[config.mk]
export PLATFORM = ihp-sg13g2
export DESIGN_NAME = interval_timer_bank_flat
export DESIGN_NICKNAME = d
export VERILOG_FILES = /design/src/rtl/interval_timer_bank_if.sv /design/src/rtl/interval_timer_bank.sv /design/src/flat_wrapper.sv
export SDC_FILE = /design/constraint.sdc
export NUM_CORES = 1
export LEC_CHECK = 0
export BUFFER_PORTS_ARGS = -buffer_cell sg13g2_buf_2
export CAP_MARGIN = 20
export CORE_MARGIN = 18
export CORE_UTILIZATION = 57
export DETAILED_ROUTE_END_ITERATION = 8
export PLACE_DENSITY_LB_ADDON = 0.1
export SLEW_MARGIN = 5
export SYNTH_ARGS = -nofsm -noshare
export SYNTH_HDL_FRONTEND = slang
export SYNTH_SLANG_ARGS = --single-unit
[constraint.sdc]
create_clock -name clk -period 1.9 [get_ports clk]
set_input_delay 0.475 -clock clk [delete_from_list [all_inputs] [get_ports clk]]
set_output_delay 0.475 -clock clk [all_outputs]
set_load 0.05 [all_outputs]
[src/rtl/interval_timer_bank_if.sv]
// interval_timer_bank_if: command and status bundle for the timer bank.
// The controller drives start/stop/mode/limit and watches busy/done/count.
interface interval_timer_bank_if #(
  parameter int CHANNELS = 4,
  parameter int WIDTH    = 28
);
  logic [CHANNELS-1:0]       start;
  logic [CHANNELS-1:0]       stop;
  logic [CHANNELS-1:0]       periodic;
  logic [CHANNELS*WIDTH-1:0] limit;
  logic [CHANNELS-1:0]       busy;
  logic [CHANNELS-1:0]       done;
  logic [CHANNELS*WIDTH-1:0] count;

  modport master (
    output start, stop, periodic, limit,
    input  busy, done, count
  );

  modport slave (
    input  start, stop, periodic, limit,
    output busy, done, count
  );
endinterface

[src/rtl/interval_timer_bank.sv]
// interval_timer_bank: CHANNELS programmable interval timers
// driven by one shared free-running prescaler.
module interval_timer_bank #(
  parameter int CHANNELS = 4,
  parameter int WIDTH    = 28,
  parameter int PRESCALE = 1
) (
  input  logic                 clk,
  input  logic                 rst,
  interval_timer_bank_if.slave bus
);

  localparam int PW =
    (PRESCALE > 1) ? $clog2(PRESCALE) : 1;
  localparam logic [PW-1:0] PMAX = PW'(PRESCALE - 1);

  localparam logic [0:0] IDLE = 1'b0;
  localparam logic [0:0] RUN  = 1'b1;

  logic [PW-1:0] pre;
  logic          tick;

  // With PRESCALE=1 pre stays 0 and tick is constantly high.
  always_ff @(posedge clk) begin
    if (rst || pre == PMAX) begin
      pre <= '0;
    end else begin
      pre <= pre + PW'(1);
    end
  end

  assign tick = (pre == PMAX);

  for (genvar i = 0; i < CHANNELS; i++) begin : g_ch
    logic [0:0]       st;
    logic [WIDTH-1:0] cnt;
    logic [WIDTH-1:0] lim;
    logic [WIDTH-1:0] lim_in;
    logic             mode;
    logic             dn;

    assign lim_in = bus.limit[i*WIDTH +: WIDTH];

    always_ff @(posedge clk) begin
      if (rst) begin
        st   <= IDLE;
        cnt  <= '0;
        lim  <= '0;
        mode <= 1'b0;
        dn   <= 1'b0;
      end else begin
        dn <= 1'b0;
        if (st == IDLE) begin
          if (bus.start[i] && !bus.stop[i]) begin
            st   <= RUN;
            cnt  <= '0;
            lim  <= lim_in;
            mode <= bus.periodic[i];
          end
        end else begin
          priority case (1'b1)
            bus.stop[i]: begin
              st  <= IDLE;
              cnt <= '0;
            end
            bus.start[i]: begin
              cnt  <= '0;
              lim  <= lim_in;
              mode <= bus.periodic[i];
            end
            (tick && cnt == lim): begin
              dn  <= 1'b1;
              cnt <= '0;
              if (!mode) st <= IDLE;
            end
            tick: begin
              cnt <= cnt + WIDTH'(1);
            end
            default: begin
            end
          endcase
        end
      end
    end

    assign bus.busy[i] = (st == RUN);
    assign bus.done[i] = dn;
    assign bus.count[i*WIDTH +: WIDTH] = cnt;
  end

endmodule
[src/flat_wrapper.sv]
// flat-port wrapper written by rule: the top's interface ports become plain ports
module interval_timer_bank_flat 
#(
  parameter int CHANNELS = 4,
  parameter int WIDTH    = 28,
  parameter int PRESCALE = 1
)
  (clk, rst, bus_start, bus_stop, bus_periodic, bus_limit, bus_busy, bus_done, bus_count);
  interval_timer_bank_if #(.CHANNELS(CHANNELS), .WIDTH(WIDTH)) bus_i ();
  input  logic clk;
  input  logic rst;
  input wire logic [$bits(bus_i.start)-1:0] bus_start;
  input wire logic [$bits(bus_i.stop)-1:0] bus_stop;
  input wire logic [$bits(bus_i.periodic)-1:0] bus_periodic;
  input wire logic [$bits(bus_i.limit)-1:0] bus_limit;
  output wire logic [$bits(bus_i.busy)-1:0] bus_busy;
  output wire logic [$bits(bus_i.done)-1:0] bus_done;
  output wire logic [$bits(bus_i.count)-1:0] bus_count;
  assign bus_i.start = bus_start;
  assign bus_i.stop = bus_stop;
  assign bus_i.periodic = bus_periodic;
  assign bus_i.limit = bus_limit;
  assign bus_busy = bus_i.busy;
  assign bus_done = bus_i.done;
  assign bus_count = bus_i.count;
  interval_timer_bank #(.CHANNELS(CHANNELS), .WIDTH(WIDTH), .PRESCALE(PRESCALE)) u_core (.clk(clk), .rst(rst), .bus(bus_i));
endmodule
==> results of run 1 <==
-- area by class of cell --
type                       instances  share of cell area (%)
timing repair buffer             350                    10.5
sequential                       237                    40.8
inverter                          31                   0.593
multi-input combinational       1030                    36.1
tie                              238                    6.07
clock buffer                      42                    5.93
-- cells by family after synthesis --
kind of cell | after synthesis
AOI/OAI and AO/OA | 179
xor gates and xnor gates | 196
buffers and inverters | 157
DFF | 237
other | 2
and+or+nand+nor | 655
-- metal layers --
metal   global-route usage, %  share of wire (%)  up-vias
Metal5                      0              0.053        -
Metal2                   28.2                 54     4826
Metal4                  0.175                2.4        3
Metal1                      -                  -     5682
Metal3                   17.2                 43      189
-- worst register-to-register path, stage by stage, from the launching register on --
cell      delay, ns
dfrbpq_1       0.28
xnor2_1        0.14
nand4_1        0.25
nor4_1         0.16
nand4_1        0.24
a22oi_1        0.15
buf_1          0.18
buf_1          0.18
nor3_1         0.07
-- path summary, 6_finish.rpt --
check,cells past startpoint,to,slack [ns]
setup / recovery,8,u_core.g_ch[2].cnt[11]$_SDFFE_PP0P_,0.13
hold / removal,2,u_core.g_ch[2].lim[11]$_SDFFE_PP0P_,0.30
setup reg to reg,8,u_core.g_ch[2].cnt[11]$_SDFFE_PP0P_,0.13
hold reg to reg,2,u_core.g_ch[2].lim[11]$_SDFFE_PP0P_,0.30
-- cells in the final DEF, fill, tap and decap left out --
| cell | instances |
|---|---|
| dfrbpq_1 | 237 |
| nor4_2 | 3 |
| buf_2 | 251 |
| and3_1 | 7 |
| buf_16 | 32 |
| nor2_1 | 75 |
| nand3_1 | 44 |
| nand4_1 | 45 |
| tielo | 1 |
| or2_1 | 6 |
| and2_1 | 14 |
| nor3_2 | 6 |
| a22oi_1 | 4 |
| o21ai_1 | 25 |
| a21oi_1 | 138 |
| a21o_2 | 1 |
| and4_1 | 24 |
| or4_1 | 2 |
| nor4_1 | 34 |
| a21oi_2 | 1 |
| buf_1 | 99 |
| or3_2 | 1 |
| nor3_1 | 53 |
| xor2_1 | 108 |
| nand3b_1 | 3 |
| and4_2 | 1 |
| or3_1 | 2 |
| xnor2_1 | 88 |
| a21o_1 | 10 |
| nand2b_1 | 13 |
| nor2b_1 | 10 |
| inv_1 | 31 |
| tiehi | 237 |
| nor2_2 | 21 |
| buf_8 | 10 |
| nand2_1 | 291 |
-- registers in the layout, indices dropped and copies added (netlist names) --
name              count
u_core.pre            1
u_core.g_ch.cnt     112
u_core.g_ch.lim     112
u_core.g_ch.st        4
u_core.g_ch.mode      4
u_core.g_ch.dn        4
-- power groups by stage --
stage	clock network (mW)	registers, mW	logic, mW
finish	4.30	6.97	0.589
global route	4.51	6.97	0.659
CTS	4.33	6.97	0.580
detailed placement	0	7.02	0.576
global placement	0	7.02	0.566
floorplan	0	7.01	0.389
-- Yosys cell counts, drive strengths merged, types with 2 or more instances --
cell	number	share of area, %
a21o	11	0.61
a21oi	139	5.4
a22oi	4	0.19
and2	14	0.54
and3	7	0.38
and4	25	1.6
buf	126	5.6
dfrbpq	237	50
inv	31	0.72
nand2	291	9.0
nand2b	13	0.50
nand3	44	1.7
nand3b	3	0.16
nand4	45	2.1
nor2	96	3.3
nor2b	10	0.39
nor3	59	2.5
nor4	37	1.9
o21ai	25	0.97
or2	6	0.23
or3	3	0.17
or4	2	0.12
xnor2	88	5.5
xor2	108	6.7
-- stage by stage --
step                area [sq um]  utilization [%]  instances
floorplan                  25100                -       1662
global placement           26800             66.1       1886
detailed placement         26800             66.1       1886
CTS                        28500             70.3       1928
global route               28500             70.3       1928
finish                     28500             70.3       1928
==> reports/results.txt, run 1 <==
status: finished, final reports clean
Net Switching: 1.90 mW
routed vias: 10700
H-tree levels: 3
chip height: 238 um
Worst Max-Slew Pin Slew: 0.446 ns
Synthesis Warnings: 1
Compound-Gate Fraction of Synth Area: 7.18%
max-fanout violation count: 0
DRT Pass-1 Iters: 5
Final TNS setup: 0 ns
GP Congestion: 0.561
max-cap viol count: 0
Worst Path Max Fanout: 8
CP endpoint kind: register
CTS tree: done
initial antenna violation count: 0
DRT Metal2 WL: 26.4 mm
Peak VDD IR: 0.0116 V
area of the multi-input gates: 10300 sq um
# rows: 53
die width: 238 um
Root Buffer: buf_8
Seq pwr share: 58.8%
endpoints failing setup: 0
post-route minimum period: 1.77 ns
drt drc: 0
Arr. time, crit path: 1.93 ns
tap cell count: 0
clock slew at reported path FFs: 0.02 ns
largest net degree at the start of global routing: 9
post-CTS resize count: 0
Setup crit start kind: register
DR WL Metal4: 1.15 mm
Clock Power Share: 36.3%
Crit path largest cell delay: 0.28 ns
number of I/O pins: 246
fill cell count: 1920
initial core utilization: 57.7%
Max Clk Rate: 565 MHz
Post-Syn Area: 23400 sq um
Metal3 wire length: 21.2 mm
Final Max Tran Viols: 0
Fin. Hold Viols: 0
clock latency on the worst-skew pair: 0.29 ns
simple-gate share of the synthesized area: 24.6%
worst clock skew: 0.00939 ns
Comb pwr share: 5.0%
port bufs: 245
1st-iter DRT viols: 583
number of synthesized register bits: 237
Leak: 905 nW
Worst Setup SP: u_core.g_ch[2].cnt[14]$_SDFFE_PP0P_
Switching Share: 16.0%
final period utilization: 93.2%
synthesis-to-finish area growth: 21.7%
Most used DFF post-synth: dfrbpq_1
first-pass GRT wire length: 75.8 mm
Post-Route WL: 48.7 mm
sequential element share of the synthesized area: 49.7%
Die ar.: 56900 sq um
postcts setup bufs: 0
largest family of logic cells by synthesized area: simple AND/OR/NAND/NOR gates
worst-path cell chain: xnor2_1 > nand4_1 > nor4_1 > nand4_1 > a22oi_1 > buf_1 > buf_1 > nor3_1
Slew headroom: 82.2%
# diodes: 0
share of layout cells above drive strength 1: 17.0%
clock buffer count from CTS: 39
hold_buf cts: 0
Via-to-Cell Ratio: 5.55
Worst Hold Margin: 0.304 ns
post-DP HPWL: 39.0 mm
xor/xnor cell area share of the yosys netlist: 12.2%
mean routed wirelength per cell: 25.3 um
CTS Buffer Depth: 3
Total GRT Usage: 11.1%
RSZ-0062 raised after global routing: no
CTS sink cnt: 237
synthesized area per cell: 16.4 sq um
Crit Path Category: reg -> reg
Worst Setup Slack, final: 0.129 ns
post-route ant nets: 0
pre-CTS setup slack: 0.177 ns
Cell Int Power: 9.95 mW
Yosys cell types: 37
nets: 2053
mux cell area share after synthesis: 0%
CP Buf/Inv Count: 2
storage element area: 11600 sq um
remaining global-route overflow: 0
min-delay src: u_core.g_ch[2].lim[11]$_SDFFE_PP0P_
Overall Power: 11.9 mW
Core Area: 40500 sq um
pwr dens: 417 nW/um^2
Crit-path slowest cell: dfrbpq_1
worst min path class: reg -> reg
CP Data Required Time: 2.06 ns
RR Startpoint: u_core.g_ch[2].cnt[14]$_SDFFE_PP0P_
vias in the first global route: 10999
Gate Count Post-Synth: 1426
family with the most delay on the worst path: simple AND/OR/NAND/NOR gates
Power figures use the tool's default switching activity.
==> run 2: changes to the inputs <==
--- a/config.mk
+++ b/config.mk
@@ -7,7 +7,7 @@
 export LEC_CHECK = 0
 export BUFFER_PORTS_ARGS = -buffer_cell sg13g2_buf_2
 export CAP_MARGIN = 20
-export CORE_MARGIN = 18
+export CORE_MARGIN = 17
 export CORE_UTILIZATION = 57
 export DETAILED_ROUTE_END_ITERATION = 8
 export PLACE_DENSITY_LB_ADDON = 0.1
==> constraint.sdc (replaced) <==
create_clock -name clk -period 1.66 [get_ports clk]
set_input_delay 0.415 -clock clk [delete_from_list [all_inputs] [get_ports clk]]
set_output_delay 0.415 -clock clk [all_outputs]
set_load 0.05 [all_outputs]
==> run 2 against run 1 <==
Clock-buffer cell count did not move. Sequential share of layout area is 0.64 points lower. Register-to-register slack got worse by 0.02 ns. Combinational power up 22%. First-iteration DRC count grew 20%. Clock skew down 0.0032 ns. Worst hold slack got worse by 0.011 ns. Critical path type unchanged.
==> reports/results.txt, run 2 (synthesis results as in run 1) <==
status: finished, final reports clean
Post-Route WL: 49.9 mm
Via-to-Cell Ratio: 5.59
tap cell count: 0
Leak: 875 nW
routed vias: 11050
CP endpoint kind: register
DR WL Metal4: 1.32 mm
Max Clk Rate: 643 MHz
# rows: 53
Final TNS setup: 0 ns
RSZ-0062 raised after global routing: no
Placed Area: 27200 sq um
max-cap viol count: 0
pwr dens: 471 nW/um^2
Die ar.: 55900 sq um
Crit path largest cell delay: 0.24 ns
Root Buffer: buf_8
worst-path cell chain: xnor2_1 > nand4_1 > nor4_2 > nand4_1 > a22oi_1 > buf_2 > buf_8 > nor3_1
Worst Setup Slack, final: 0.105 ns
DRT Metal2 WL: 26.9 mm
clock latency on the worst-skew pair: 0.29 ns
Overall Power: 13.6 mW
share of layout cells above drive strength 1: 17.4%
CTS tree: done
worst min path class: in -> reg
Worst Max-Slew Pin Slew: 0.328 ns
Crit-path slowest cell: dfrbpq_1
CP Data Required Time: 1.82 ns
commonest non-fill, non-tap cell in the layout: nand2_1
# diodes: 0
remaining global-route overflow: 0
GP Congestion: 0.541
Final Cell Area: 28900 sq um
largest net degree at the start of global routing: 9
CTS Buffer Depth: 3
die width: 236 um
Net Switching: 2.20 mW
Seq pwr share: 58.5%
clock slew at reported path FFs: 0.03 ns
drt drc: 0
chip height: 236 um
first-pass GRT wire length: 76.3 mm
final period utilization: 93.7%
Fin. Hold Viols: 0
Final Max Tran Viols: 0
Crit Path Category: reg -> reg
fill cell count: 1929
post-DP HPWL: 39.9 mm
Peak VDD IR: 0.0227 V
Slew headroom: 86.9%
Core Area: 40500 sq um
Arr. time, crit path: 1.72 ns
Cell Int Power: 11.4 mW
hold_buf cts: 0
biggest regs: u_core.g_ch.cnt x112, u_core.g_ch.lim x112
pre-CTS setup slack: 0.0288 ns
DRT Pass-1 Iters: 5
post-route minimum period: 1.55 ns
port bufs: 245
Switching Share: 16.2%
initial core utilization: 57.7%
initial antenna violation count: 0
H-tree levels: 3
CTS sink cnt: 237
Top cell by count, worst path: nand4_1
nets: 2101
vias in the first global route: 11159
post-route ant nets: 0
synthesis-to-finish area growth: 23.7%
Metal3 wire length: 21.6 mm
clock buffer count from CTS: 39
mean routed wirelength per cell: 25.2 um
number of I/O pins: 246
Clock Power Share: 36.2%
Worst Path Max Fanout: 8
area of the multi-input gates: 10300 sq um
endpoints failing setup: 0
storage element area: 11600 sq um
Comb pwr share: 5.3%
Total GRT Usage: 11.5%
worst clock skew: 0.00615 ns
1st-iter DRT viols: 699
most frequent cells in the layout: 291 x nand2_1, 256 x buf_2, 237 x tiehi, 235 x dfrbpq_1, 138 x a21oi_1
Setup crit start kind: register
max-fanout violation count: 0
run 2: worst max-delay path: cells and delay by family (launching register included):
kind            cells  cell delay, ns
compound gates      1            0.17
simple gates        4            0.57
xor+xnor            1            0.14
flops               1            0.24
buf+inv             2            0.29
run 2: stage by stage:
stage / util [%] / cells / hold slack [ns]
floorplan: - / 1662 / 0.278
global placement: 67.1 / 1933 / 0.291
detailed placement: 67.1 / 1933 / 0.292
CTS: 71.3 / 1975 / 0.268
global route: 71.4 / 1976 / 0.259
finish: 71.4 / 1976 / 0.293
run 2: worst paths after layout:
kind	startpoint	end	slack, ns	cells after the start
worst max-delay path	u_core.g_ch[2].cnt[19]$_SDFFE_PP0P_	u_core.g_ch[2].cnt[14]$_SDFFE_PP0P_	0.11	8
worst min-delay path	bus_limit[97]	u_core.g_ch[3].lim[13]$_SDFFE_PP0P_	0.29	3
worst max register to register	u_core.g_ch[2].cnt[19]$_SDFFE_PP0P_	u_core.g_ch[2].cnt[14]$_SDFFE_PP0P_	0.11	8
worst min register to register	u_core.g_ch[0].mode$_SDFFE_PP0P_	u_core.g_ch[0].mode$_SDFFE_PP0P_	0.30	2
run 2: power groups by stage:
stage	Combinational, mW	Clock (mW)	Sequential, mW
after global routing	0.800	5.17	7.98
after floorplan	0.445	0	8.02
after global placement	0.684	0	8.03
final	0.719	4.93	7.97
after CTS	0.705	4.95	7.97
after detailed placement	0.696	0	8.03
run 2: layer usage:
metal | GRT usage [%] | vias up | part of all wire [%]
Metal1 | - | 5790 | -
Metal2 | 29.4 | 5043 | 54
Metal3 | 17.8 | 212 | 43
Metal4 | 0.0311 | 5 | 2.6
Metal5 | 0 | - | 0.076
run 2: what timing repair did:
item                                    CTS  global route
setup buffers                             0             1
endpoints found under the setup margin    1            30
pin swaps                                 0             6
resized for setup                         1             6
run 2: final cells by class:
type	instances	area share [%]
clock buffers	42	5.84
inverters	31	0.584
multi-input cells	1030	35.6
flip-flops and latches	237	40.2
tie cells	238	5.97
repair buffers	398	11.8
